[src/rtl/flag_branch_unit.sv]
// flag_branch_unit: EX-stage flag register, BRFL branch resolution, divide-by-zero trap and registered MEM output.
module flag_branch_unit #(
  parameter int WIDTH = 32,
  parameter int NFLAGS = 5,
  parameter bit DIV_TRAP_EN = 1'b1
) (
  input  logic              clk,
  input  logic              rst,
  input  logic              InValid,
  output logic              InReady,
  input  logic [4:0]        ALUControl,
  input  logic [WIDTH-1:0]  ALUResult,
  input  logic [NFLAGS-1:0] RFlags,
  input  logic [NFLAGS-1:0] BranchMask,
  input  logic [WIDTH-1:0]  BranchTarget,
  output logic              OutValid,
  input  logic              OutReady,
  output logic [WIDTH-1:0]  OutResult,
  output logic [NFLAGS-1:0] FlagReg,
  output logic              BranchTaken,
  output logic [WIDTH-1:0]  BranchPC,
  output logic              FlushReq,
  output logic              Trap,
  input  logic              TrapAck,
  output logic [31:0]       RetireCount
);
  localparam logic [4:0] OP_ADD = 5'b00110, OP_SUB = 5'b00111, OP_MULT = 5'b01000,
                         OP_DIV = 5'b01001, OP_CMP = 5'b01110, OP_BRFL = 5'b10010,
                         OP_NOP = 5'b10101;
  typedef enum logic {RUN, TRAP} state_t;
  state_t state, state_nxt;
  logic accept, bubble, flag_wr, trap_hit, take;
  assign InReady = state == RUN && (!OutValid || OutReady);
  assign accept = InValid && InReady;
  // NOP and every code above it are bubbles
  assign bubble = ALUControl >= OP_NOP;
  assign flag_wr = ALUControl inside {OP_ADD, OP_SUB, OP_MULT, OP_DIV, OP_CMP};
  assign trap_hit = accept && DIV_TRAP_EN && ALUControl == OP_DIV && RFlags[0];
  assign take = accept && ALUControl == OP_BRFL && |(FlagReg & BranchMask);
  assign Trap = state == TRAP;
  always_comb begin
    state_nxt = state;
    state_nxt = state == RUN ? (trap_hit ? TRAP : RUN) : (TrapAck ? RUN : TRAP);
  end
  always_ff @(posedge clk) begin
    if (rst) begin
      state <= RUN;
      OutValid <= 1'b0;
      OutResult <= '0;
      FlagReg <= '0;
      BranchTaken <= 1'b0;
      BranchPC <= '0;
      FlushReq <= 1'b0;
      RetireCount <= '0;
    end else begin
      state <= state_nxt;
      if (accept && !bubble && !trap_hit) begin
        OutValid <= 1'b1;
        OutResult <= ALUResult;
      end else if (OutReady) OutValid <= 1'b0;
      if (accept && flag_wr) FlagReg <= RFlags;
      BranchTaken <= take;
      FlushReq <= take;
      if (take) BranchPC <= BranchTarget;
      if (OutValid && OutReady) RetireCount <= RetireCount + 32'd1;
    end
  end
endmodule

[config.mk]
export PLATFORM = ihp-sg13g2
export DESIGN_NAME = flag_branch_unit
export DESIGN_NICKNAME = d
export VERILOG_FILES = /design/src/rtl/flag_branch_unit.sv
export SDC_FILE = /design/constraint.sdc
export NUM_CORES = 1
export LEC_CHECK = 0
export ABC_AREA = 1
export BUFFER_PORTS_ARGS = -buffer_cell sg13g2_buf_1
export CORE_MARGIN = 20
export CORE_UTILIZATION = 50
export CTS_BUF_LIST = sg13g2_buf_2 sg13g2_buf_4 sg13g2_buf_8
export DETAILED_ROUTE_END_ITERATION = 10
export PLACE_DENSITY = 0.82
export SLEW_MARGIN = 20
export SYNTH_ARGS = -nofsm -noshare
export SYNTH_HDL_FRONTEND = slang
export SYNTH_SLANG_ARGS = --single-unit
[constraint.sdc]
create_clock -name clk -period 4.2 [get_ports clk]
set_input_delay 0.42 -clock clk [delete_from_list [all_inputs] [get_ports clk]]
set_output_delay 0.42 -clock clk [all_outputs]
set_load 0.01 [all_outputs]
**Word level (Yosys, flattened, before mapping)**

Index checks and enable logic that the tools add are counted.

- $add $sub $neg: 1
- $lt $le $gt $ge: 1
- Equal/unequal tests: 6
- Multiplexer cells: 5
- Bitwise logic cells: 2
- Reductions and logical operators: 17

Operators with widths:

| kind | count |
|---|---|
| $add 32x1->32 const B | 1 |
| $eq 5x4->1 const B | 3 |
| $eq 5x3->1 const B | 2 |
| $logic_and 1x1->1 | 10 |
| $and 5x5->5 | 1 |
| $eq 5x5->1 const B | 1 |
| $ge 5x5->1 const B | 1 |
| $mux 1 | 5 |
| $reduce_bool 5->1 | 1 |
| $reduce_or 5->1 | 1 |
| $logic_not 1->1 | 3 |
| $reduce_bool 2->1 | 1 |
| $logic_or 1x1->1 | 1 |
| $not 1->1 | 1 |

- Register bits after elaboration: 104
- Bits of input ports: 84

**Depth between registers and ports, before layout**

Gate-level depths: netlist (run 1).

- Word-level depth: 9
- Depth in mapped cells: 14

**Least setup slack after synthesis (run 1)**

No wires, ideal clock.

- Path kind: input -> register
- From: input OutReady
- To: register RetireCount[31]
- Setup time: 120 ps
- Data arrival time: 2111 ps
- Slack: 1970 ps
- Stages: 13
- Cells stage by stage: nand2_2 -> nor2_2 -> nand4_1 -> nor3_2 -> nand4_1 -> nor3_2 -> nand4_1 -> nor3_2 -> nand4_1 -> nor3_2 -> nand3_1 -> nand2b_2 -> nor2b_2

- Word-level cells in the longest chain between the ends: 1

RTL lines:

| what | RTL line | RTL |
|---|---|---|
| start, declared | 17 | `input logic OutReady,` |
| $logic_and 1x1->1 | 65 | `if (OutValid && OutReady) RetireCount <= RetireCount + 32'd1;` |
| end signal, assigned | 65 |  |
| end, declared | 25 | `output logic [31:0] RetireCount` |

No other way between the ends.
A chain may end at the register's enable or synchronous reset.

**Worst setup path after layout (run 1)**

- From: register OutValid
- To: register RetireCount[31]

- Word-level cells in the longest chain between the ends: 1

RTL lines:

| what | RTL line | RTL |
|---|---|---|
| start, declared | 16 | `output logic OutValid,` |
| start signal, assigned | 48 | `OutValid <= 1'b0;` |
| start signal, assigned | 58 | `OutValid <= 1'b1;` |
| start signal, assigned | 60 | `end else if (OutReady) OutValid <= 1'b0;` |
| $logic_and 1x1->1 | 65 |  |

No other way between the ends.

==> summary.md, run 1 <==
| Metric | Value |
|---|---|
| Outcome | finished, violations left |
| Violated checks | max-fanout violations |
| TritonCTS clock tree | done |
| Switching fraction of total power | 0.157 |
| Total leakage power | 375 nW |
| Root Buffer | buf_4 |
| Synth Warn # | 1 |
| Clock power frac | 0.263 |
| Max-Cap Viols | 0 |
| Minimum clock period | 2.47 ns |
| Fmax | 0.405 GHz |
| Filler cells | 778 |
| Slew Limit Headroom | 0.843 |
| Final GP Congestion | 0.601 |
| CP Capture Type | flop |
| CP Data Required Time | 4.41 ns |
| Core area | 0.0160 mm^2 |
| Pwr Total | 2.02 mW |
| Layout cell share with drive strength beyond 1 | 0.0315 |
| Vias per Instance | 4.81 |
| Length of the first detailed-routing pass in iterations | 4 |
| IO Pins | 190 |
| FF-to-FF setup slack | 1.73 ns |
| Slew Limit Fails | 0 |
| CP Max Fanout | 6 |
| Combinational share of power | 0.053 |
| Global-route wire length before repair | 27,900 um |
| Die span in y | 168 um |
| RSZ-0062 raised after global routing | no |
| CTS clock-pin slew for the worst setup and hold paths | 0.04 ns |
| Worst setup SP type | flop |
| Overall Global Routing Usage | 0.0873 |
| Metal4 WL | 133 um |
| Routed vias | 3,973 |
| Final Hold Fails | 0 |
| Total Die Area | 0.0283 mm^2 |
| Vias in the first global route | 4,089 |
| Wirelength per Cell | 21.9 um |
| Worst IR Drop VDD | 2350 uV |
| Largest net degree at the start of global routing | 17 |
| Final nets | 904 |
| Port Buffer Count | 189 |
| Register area share after synthesis | 0.619 |
| HP Class | reg -> reg |
| Cell area after synthesis | 0.00824 mm^2 |
| Post-CTS sizing | 0 |
| Hold Buf Count CTS | 0 |
| Power per cell area | 187 mW/mm^2 |
| Tcrit/Tclk final | 0.587 |
| Detailed Route WL | 18,100 um |
| Initial antenna violation count | 0 |
| Tap Count | 0 |
| Max Clock Skew | 0.00465 ns |
| H-tree depth | 4 |
| Metal3 WL | 7870 um |
| Die W | 168 um |
| Worst slew pin tran | 0.395 ns |
| Max-fanout violation count | 1 |
| Critical setup path kind | reg -> reg |
| Metal2 Routed Length | 10,000 um |
| Antenna viol nets, final | 0 |
| Starting DRT DRC Count | 143 |
| Inserted Diodes | 0 |
| Post-synth cell types | 19 |
| GRT Residual Overflow | 0 |
| Critical Path AT | 2.68 ns |
| Setup Fix Bufs, Post-CTS | 0 |
| Final HPWL DP | 15,400 um |
| Int Pwr | 1.70 mW |
| Starting density of the core | 0.515 |
| CTS sink count | 104 |
| Total negative slack | 0 ns |
| CTS Buf Count | 17 |
| Cell row count | 33 |
| Total net switching power | 0.318 mW |
| Final setup viols | 0 |
| DRC viols | 0 |
| Seq pwr share | 0.684 |
| Syn-to-layout area delta | 31.6% |
| Bufs on Longest Clock Path | 2 |
| Avg Inst Size Synth | 16.4 um^2 |
| FF+latch count, synth | 104 |
| Cells after Synth | 502 |
| Worst skew pair latency | 0.33 ns |
-- power by group through the flow --
stage	Clock [mW]	Combinational, mW	Sequential [mW]
after floorplan	0	0.0489	1.40
after global placement	0	0.102	1.40
after detailed placement	0	0.106	1.40
after CTS	0.546	0.106	1.38
after global routing	0.578	0.123	1.38
final	0.532	0.107	1.38
-- layer usage --
layer / up-vias / share of wire / track usage
Metal1: 2233 / - / -
Metal2: 1693 / 0.56 / 0.226
Metal3: 47 / 0.44 / 0.134
Metal4: 0 / 0.0074 / 0
Metal5: - / 0 / 0
-- registers in the layout, summed over array words and instances (netlist names) --
register and cells:
OutResult 32, RetireCount 32, Trap 1, FlushReq 1
FlagReg 5, BranchPC 32, OutValid 1
-- synth_stat cells --
cell type,n,area share
nor2b_1,5,0.0055
nand3_1,3,0.0033
nor3_2,4,0.0079
buf_1,27,0.024
nor2_2,1,0.0013
nand2b_1,2,0.0022
o21ai_1,72,0.079
nor2b_2,1,0.0015
nor3_1,32,0.035
and3_1,1,0.0015
tiehi,1,0.00088
nand2b_2,1,0.0018
nand2_1,29,0.026
nor2_1,35,0.031
dfrbpq_1,104,0.62
nand4_1,7,0.0093
a21oi_1,75,0.083
nand2_2,2,0.0026
inv_1,100,0.066
-- cells by family (layout without fill, tap and decap cells) --
family | after synthesis | after routing | synth area share
AO/OA/AOI/OAI | 147 | 147 | 0.162
buffers and inverters | 127 | 348 | 0.0899
flip-flops | 104 | 104 | 0.619
other | 1 | 104 | 0.000881
AND/OR/NAND/NOR | 123 | 123 | 0.129
-- cells in the final DEF (no fill, tap or decap), drive strengths merged --
| cell type | count |
|---|---|
| dfrbpq | 104 |
| nand2 | 31 |
| tiehi | 104 |
| nor2b | 6 |
| nor3 | 36 |
| and3 | 1 |
| nand2b | 3 |
| nand4 | 7 |
| nor2 | 36 |
| a21oi | 75 |
| nand3 | 3 |
| o21ai | 72 |
| buf | 240 |
| inv | 108 |
-- area by class of cell --
| class | count | area [um^2] | share of cell area |
|---|---|---|---|
| Tie cell | 104 | 755 | 0.0696 |
| Clock buffer | 17 | 392 | 0.0362 |
| Inverter | 100 | 544 | 0.0502 |
| Multi-Input combinational cell | 270 | 2390 | 0.221 |
| Clock inverter | 8 | 43.5 | 0.00402 |
| Sequential cell | 104 | 5090 | 0.470 |
| Timing Repair Buffer | 223 | 1620 | 0.149 |
-- critical path, cell delays in order (launching register included) --
cell	delay [ns]
dfrbpq_1	0.25
nand2_2	0.08
nor2_2	0.09
nand4_1	0.18
nor3_2	0.16
nand4_1	0.21
nor3_2	0.17
nand4_1	0.22
nor3_2	0.18
nand4_1	0.26
nor3_2	0.23
nand3_1	0.18
nand2b_2	0.05
nor2b_2	0.09
-- metrics by stage --
stage	util	setup slack [ns]	hold WS, ns	instances	area [um^2]
floorplan	-	1.97	0.291	605	8980
global placement	0.651	1.63	0.272	801	10400
detailed placement	0.651	1.48	0.276	801	10400
CTS	0.678	1.73	0.271	826	10800
global route	0.678	1.46	0.266	826	10800
finish	0.678	1.73	0.284	826	10800
-- path summary, 6_finish.rpt --
| kind | from | to | depth (start not counted) |
|---|---|---|---|
| worst max-delay path | OutValid$_SDFFE_PP0P_ | RetireCount[31]$_SDFFE_PP0P_ | 13 |
| worst min-delay path | BranchPC[21]$_SDFFE_PP0P_ | BranchPC[21]$_SDFFE_PP0P_ | 2 |
| worst max register to register | OutValid$_SDFFE_PP0P_ | RetireCount[31]$_SDFFE_PP0P_ | 13 |
| worst min register to register | BranchPC[21]$_SDFFE_PP0P_ | BranchPC[21]$_SDFFE_PP0P_ | 2 |
(Power assumes the default switching activity.)
==> run 2, diff against run 1 <==
clock period = 2.3 ns   (was 4.2 ns; I/O delays follow)
==> run 2 against run 1 <==
  * The run still ends with max-fanout violations unresolved
  * Non-clock buffer count up 20
  * Setup slack got worse by 1.6 ns
  * Sequential share of layout area fell by 0.67 points
  * Count of clock-buffer cells in the layout stayed put
  * Flip-flop and latch count stayed put
  * Utilization increased by 1.0 points
  * Register-to-register slack worse by 1.6 ns
  * Critical endpoint unchanged
  * Combinational power rose by 88%
  * Routed wire length up 2.6%
  * Largest cell class unchanged
  * Via count is 4.0% higher
==> summary.md, run 2 (synthesized netlist as in run 1, its figures left out) <==
| Metric | Value |
|---|---|
| Overall Global Routing Usage | 0.0885 (+0.00112) |
| Largest net degree at the start of global routing | 17 (unchanged) |
| Power per cell area | 336 mW/mm^2 (+80%) |
| Worst IR Drop VDD | 5710 uV (+140%) |
| Antenna viol nets, final | 0 (unchanged) |
| Final setup viols | 0 (unchanged) |
| Starting density of the core | 0.515 (unchanged) |
| Biggest regs | BranchPC: 32 flops, OutResult: 32 flops, RetireCount: 32 flops |
| DRC viols | 0 (unchanged) |
| Worst Slack Setup Final | 0.0844 ns (-1.65 ns) |
| Slew Limit Fails | 0 (unchanged) |
| CTS sink count | 104 (unchanged) |
| Cell row count | 33 (unchanged) |
| Crit-path cells | nand2_2 -> nor2_2 -> nand4_1 -> nor3_2 -> nand4_1 -> nor3_2 -> nand4_1 -> nor3_2 -> nand4_1 -> nor3_2 -> buf_1 -> nand4_1 -> nand2_1 -> nor2b_2 |
| HP Class | in -> reg |
| Total negative slack | 0 ns (unchanged) |
| Slew Limit Headroom | 0.828 (-0.0141) |
| Critical setup path kind | reg -> reg |
| Post-route insts no fill | 846 (+2.4%) |
| Max-fanout violation count | 1 (unchanged) |
| Core area | 0.0160 mm^2 (unchanged) |
| Final Util | 0.688 (+0.0101) |
| Tcrit/Tclk final | 0.963 (+0.376) |
| Hold WS | 0.0981 ns (-0.186 ns) |
| Metal3 WL | 8070 um (+2.5%) |
| Metal4 WL | 243 um (+83%) |
| GRT Residual Overflow | 0 (unchanged) |
| Vias per Instance | 4.89 (+1.6%) |
| Total leakage power | 363 nW (-3.2%) |
| Top delay family on crit path | simple AND/OR/NAND/NOR gates |
| Length of the first detailed-routing pass in iterations | 4 (unchanged) |
| Worst setup SP type | flop |
| H-tree depth | 4 (unchanged) |
| RR Startpoint | OutValid$_SDFFE_PP0P_ |
| Outcome | finished, violations left |
| Final GP Congestion | 0.603 (+0.43%) |
| FF-to-FF setup slack | 0.08 ns (-1.65 ns) |
| Worst skew pair latency | 0.33 ns (about the same) |
| Layout cell share with drive strength beyond 1 | 0.0414 (+0.00989) |
| Syn-to-layout area delta | 33.6% |
| Tap Count | 0 (unchanged) |
| Most common cell after layout, fill and taps aside | buf_1 |
| Fmax | 0.451 GHz (+11%) |
| Worst setup startpoint | OutValid$_SDFFE_PP0P_ |
| Port Buffer Count | 189 (unchanged) |
| Vias in the first global route | 4,203 (+2.8%) |
| Root Buffer | buf_4 |
| TritonCTS clock tree | done |
| Worst setup path end | RetireCount[31]$_SDFFE_PP0P_ |
| Slowest-stage cell, CP | dfrbpq_2 |
| Global-route wire length before repair | 28,300 um (+1.2%) |
| Critical Path AT | 2.43 ns (-0.25 ns) |
| Worst slew pin tran | 0.430 ns (+0.0355 ns) |
| Wirelength per Cell | 21.9 um (+0.21%) |
| Minimum clock period | 2.22 ns (-0.251 ns) |
| Max-Cap Viols | 0 (unchanged) |
| Starting DRT DRC Count | 225 (+57%) |
| Final nets | 924 (+2.2%) |
| Bufs on Longest Clock Path | 2 (unchanged) |
| R2r endpoint | RetireCount[31]$_SDFFE_PP0P_ |
| Place WS | -0.0515 ns (-1.53 ns) |
| Cell Count Post-Placement | 811 (+1.2%) |
| Detailed Route WL | 18,500 um (+2.6%) |
| CTS Buf Count | 17 (unchanged) |
| Initial antenna violation count | 0 (unchanged) |
| Die span in y | 168 um (unchanged) |
| Inserted Diodes | 0 (unchanged) |
| Final Hold Fails | 0 (unchanged) |
| CP Capture Type | flop |
| CTS clock-pin slew for the worst setup and hold paths | 0.04 ns (about the same) |
| Slowest stage delay, CP | 0.21 ns (-0.05 ns) |
| CP Data Required Time | 2.52 ns (-1.89 ns) |
| Metal2 Routed Length | 10,200 um (+1.7%) |
| Violated checks | max-fanout violations |
| CP Buf/Inv Count | 1 (+1) |
| WP depth | 14 (+1) |
| Total Die Area | 0.0283 mm^2 (unchanged) |
| Worst reg-to-reg path cell count | 14 (+1) |
| Routed vias | 4,133 (+4.0%) |
| Max Clock Skew | 0.00297 ns (-0.00168 ns) |
| IO Pins | 190 (unchanged) |
| Die W | 168 um (unchanged) |
| CP Max Fanout | 5 (-1) |
| Cell mode on critical path | nand4_1 |
| Final HPWL DP | 15,700 um (+1.9%) |
| Most frequent cells in the layout | buf_1, inv_1, tiehi |
run 2: changes by cell type in the layout (fill, tap and decap cells not counted):
cell / delta
buf_2: +8
dfrbpq_2: +1
dfrbpq_1: -1
buf_1: +12
run 2: stage by stage:
step                      instance area (um^2)  total power [mW]
after floorplan                           8980              2.65
after global placement                   10500              2.74
after detailed placement                 10500              2.75
after CTS                                10900              3.71
after global routing                     11000              3.81
final                                    11000              3.69
run 2: layout make-up:
| cell class | count | area, um^2 |
|---|---|---|
| tie cells | 104 | 755 |
| multi-input cells | 270 | 2390 |
| flip-flops and latches | 104 | 5100 |
| inverters | 100 | 544 |
| clock buffers | 17 | 392 |
| clock inverters | 8 | 43.5 |
| fillers | 784 | 4980 |
| repair buffers | 243 | 1780 |
run 2: metal layers:
metal,share of wire,GRT usage,up-vias
Metal1,-,-,2268
Metal2,0.55,0.233,1806
Metal3,0.44,0.133,59
Metal4,0.013,0.000161,0
Metal5,0,0,-
run 2: power by group:
part	total, mW	switching [mW]	internal (mW)
registers	2.53	0.0190	2.51
logic	0.201	0.129	0.0714
clock network	0.963	0.428	0.535
run 2: worst reg2reg max path: stages (launching register included):
cell and delay [ns]:
dfrbpq_2 0.21, nand2_2 0.06, nor2_2 0.09, nand4_1 0.19, nor3_2 0.15, nand4_1 0.19, nor3_2 0.15, nand4_1 0.20
nor3_2 0.15, nand4_1 0.19, nor3_2 0.19, buf_1 0.13, nand4_1 0.09, nand2_1 0.07, nor2b_2 0.04
run 2: repair_timing:
action | in CTS | in global routing
gates resized for setup | 0 | 1
setup buffers | 0 | 10
endpoints found under the setup margin | 0 | 7
hold buffers | 0 | 0
run 2: worst min-delay path by stage:
stage | slack (ns) | endpoint | cells past startpoint | startpoint
floorplan | 0.29 | BranchPC[10]$_SDFFE_PP0P_ | 2 | BranchPC[10]$_SDFFE_PP0P_
global placement | 0.27 | OutResult[20]$_SDFFE_PP0P_ | 2 | OutResult[20]$_SDFFE_PP0P_
detailed placement | 0.28 | BranchPC[16]$_SDFFE_PP0P_ | 2 | BranchPC[16]$_SDFFE_PP0P_
CTS | 0.08 | FlagReg[4]$_SDFFE_PP0P_ | 3 | RFlags[4]
global route | 0.07 | FlagReg[4]$_SDFFE_PP0P_ | 3 | RFlags[4]
finish | 0.1 | OutResult[2]$_SDFFE_PP0P_ | 3 | ALUResult[2]
==> run 3, diff against run 2 <==
CELL_PAD_IN_SITES_DETAIL_PLACEMENT = 1   (was default)
CELL_PAD_IN_SITES_GLOBAL_PLACEMENT = 1   (was default)
CORE_UTILIZATION = 39   (was 50)
PLACE_DENSITY = default   (was 0.82)
PLACE_DENSITY_LB_ADDON = 0.1   (was default)
==> run 3 against run 2 <==
  * Via count rose by 0.24%
  * Utilization fell by 14 points
  * The run still ends with max-fanout violations unresolved
  * Critical path depth rose by 1
  * Clock skew barely moved
  * Routed wire length rose by 7.4%
  * Non-clock buffer count rose by 4
  * Flip-flop and latch count did not move
  * Clock power rose by 3.2%
  * Critical endpoint unchanged
  * Final cell count rose by 0.47%
  * Count of clock-buffer cells in the layout did not move
  * Hold slack improved by 0.10 ns
==> summary.md, run 3 (synthesized netlist as in run 1, its figures left out) <==
| Metric | Value |
|---|---|
| CTS clock-pin slew for the worst setup and hold paths | 0.03 ns (about the same) |
| Wirelength per Cell | 23.4 um (+6.9%) |
| CP Capture Type | flop |
| Most common cell after layout, fill and taps aside | buf_1 |
| R2r endpoint | RetireCount[31]$_SDFFE_PP0P_ |
| Worst skew pair latency | 0.23 ns (-0.10 ns) |
| Total leakage power | 524 nW (+44%) |
| Final GP Congestion | 0.580 (-3.9%) |
| Slew Limit Headroom | 0.839 (+0.0102) |
| Routed vias | 4,143 (+0.24%) |
| Outcome | finished, violations left |
| Port Buffer Count | 189 (unchanged) |
| Bufs on Longest Clock Path | 2 (unchanged) |
| Syn-to-layout area delta | 34.2% |
| Length of the first detailed-routing pass in iterations | 4 (unchanged) |
| Top delay family on crit path | simple AND/OR/NAND/NOR gates |
| CP Buf/Inv Count | 2 (+1) |
| Cell row count | 37 (+12%) |
| Hold Buf Count CTS | 0 (unchanged) |
| Power per cell area | 337 mW/mm^2 (+0.50%) |
| CP Data Required Time | 2.41 ns (-0.11 ns) |
| Vias in the first global route | 4,294 (+2.2%) |
| Final Instance Area | 0.0111 mm^2 (+0.46%) |
| RR Startpoint | OutValid$_SDFFE_PP0P_ |
| Overall Global Routing Usage | 0.0783 (-0.0102) |
| FF-to-FF setup slack | 0.16 ns (+0.07 ns) |
| Worst slew pin tran | 0.405 ns (-0.0255 ns) |
| Starting DRT DRC Count | 161 (-28%) |
| Cells on Worst Hold Path | 3 (unchanged) |
| Final HPWL DP | 16,900 um (+7.8%) |
| Most frequent cells in the layout | buf_1, inv_1, tiehi |
| Slew Limit Fails | 0 (unchanged) |
| Metal3 WL | 8560 um (+6.1%) |
| Violated checks | max-fanout violations |
| Starting density of the core | 0.406 (-0.109) |
| Metal2 Routed Length | 11,200 um (+9.2%) |
| Fmax | 0.467 GHz (+3.4%) |
| Total Die Area | 0.0343 mm^2 (+21%) |
| Die W | 185 um (+10%) |
| Final Util | 0.545 (-0.143) |
| CP Max Fanout | 5 (unchanged) |
| Max Clock Skew | 0.00341 ns (+0.000437 ns) |
| Pwr Total | 3.73 mW (+0.96%) |
| H-tree depth | 4 (unchanged) |
| Layout cell share with drive strength beyond 1 | 0.0400 (-0.00137) |
| Worst IR Drop VDD | 5650 uV (-1.0%) |
| HP Class | in -> reg |
| Antenna viol nets, final | 0 (unchanged) |
| Global-route wire length before repair | 29,900 um (+5.6%) |
| Slowest-stage cell, CP | nand4_1 |
| DRC viols | 0 (unchanged) |
| Final nets | 928 (+0.43%) |
| Crit-path cells | nand2_2 -> nor2_2 -> nand4_1 -> nor3_2 -> nand4_1 -> buf_2 -> nor3_2 -> nand4_1 -> buf_2 -> nor3_2 -> nand4_1 -> nor3_2 -> nand3_1 -> nand2b_2 -> nor2b_2 |
| Worst reg-to-reg path cell count | 15 (+1) |
| TritonCTS clock tree | done |
| Placed cell areas | 0.0105 mm^2 (about the same) |
| Cell Count Post-Placement | 811 (unchanged) |
| Die span in y | 185 um (+10%) |
| Hold EP | OutResult[10]$_SDFFE_PP0P_ |
| Initial antenna violation count | 0 (unchanged) |
| GRT Residual Overflow | 0 (unchanged) |
| Final Hold Fails | 0 (unchanged) |
| CTS sink count | 104 (unchanged) |
| Inserted Diodes | 0 (unchanged) |
| Hold path start | ALUResult[10] |
| Core area | 0.0203 mm^2 (+27%) |
| Vias per Instance | 4.87 (-0.23%) |
| Metal4 WL | 171 um (-30%) |
| Root Buffer | buf_8 |
| Max-fanout violation count | 1 (unchanged) |
| CTS Buf Count | 17 (unchanged) |
| Slowest stage delay, CP | 0.21 ns (about the same) |
| Worst setup SP type | flop |
| Detailed Route WL | 19,900 um (+7.4%) |
| IO Pins | 190 (unchanged) |
| Post-route insts no fill | 850 (+0.47%) |
| Biggest regs | BranchPC: 32 flops, OutResult: 32 flops, RetireCount: 32 flops |
| Tcrit/Tclk final | 0.932 (-0.0317) |
| Critical Path AT | 2.26 ns (-0.17 ns) |
| Critical setup path kind | reg -> reg |
| Max-Cap Viols | 0 (unchanged) |
| Tap Count | 0 (unchanged) |
| Minimum clock period | 2.14 ns (-0.0730 ns) |
| Final setup viols | 0 (unchanged) |
| Largest net degree at the start of global routing | 17 (unchanged) |
## run 3: power breakdown
part	total (mW)	switching [mW]	internal (mW)
clock	0.994	0.444	0.550
combinational	0.202	0.130	0.0728
sequential	2.53	0.0192	2.51
total	3.73	0.593	3.13
## run 3: layout make-up
cell class | instances | area (um^2)
Inverter | 100 | 544
Tie cell | 104 | 755
Sequential cell | 104 | 5100
Clock inverter | 8 | 43.5
Clock buffer | 17 | 401
Multi-Input combinational cell | 270 | 2390
Timing Repair Buffer | 247 | 1820
Fill cell | 1505 | 9220
## run 3: stage by stage
| step | TNS, ns | hold slack, ns | setup WS, ns |
|---|---|---|---|
| 2_1_floorplan | 0 | 0.291 | 0.246 |
| 3_3_place_gp | 0 | 0.272 | 0.0688 |
| 3_5_place_dp | -0.0257 | 0.276 | -0.0257 |
| 4_1_cts | 0 | 0.182 | 0.0599 |
| 5_1_grt | -0.0919 | 0.188 | -0.0446 |
| 6_report | 0 | 0.200 | 0.157 |
## run 3: metal layers
metal   GRT usage  up-vias  share of wire
Metal3      0.119       32           0.43
Metal4          0        0         0.0086
Metal5          0        -              0
Metal2      0.204     1826           0.56
Metal1          -     2285              -
## run 3: worst max-delay path by stage
stage | startpoint | cells past startpoint | endpoint
finish | OutValid$_SDFFE_PP0P_ | 15 | RetireCount[31]$_SDFFE_PP0P_
global route | OutValid$_SDFFE_PP0P_ | 15 | RetireCount[31]$_SDFFE_PP0P_
CTS | OutValid$_SDFFE_PP0P_ | 13 | RetireCount[31]$_SDFFE_PP0P_
detailed placement | OutReady | 14 | RetireCount[31]$_SDFFE_PP0P_
global placement | OutReady | 14 | RetireCount[31]$_SDFFE_PP0P_
floorplan | OutValid$_SDFFE_PP0P_ | 13 | RetireCount[31]$_SDFFE_PP0P_
## run 3: worst reg2reg max path, stage by stage (launching register included)
cell      delay (ns)
dfrbpq_2        0.20
nand2_2         0.06
nor2_2          0.09
nand4_1         0.20
nor3_2          0.13
nand4_1         0.10
buf_2           0.11
nor3_2          0.08
nand4_1         0.10
buf_2           0.11
nor3_2          0.14
nand4_1         0.21
nor3_2          0.19
nand3_1         0.16
nand2b_2        0.05
nor2b_2         0.09
## run 3: timing repair
item | in CTS | in global routing
setup buffers | 0 | 14
gates resized for setup | 0 | 3
endpoints found under the setup margin | 0 | 7
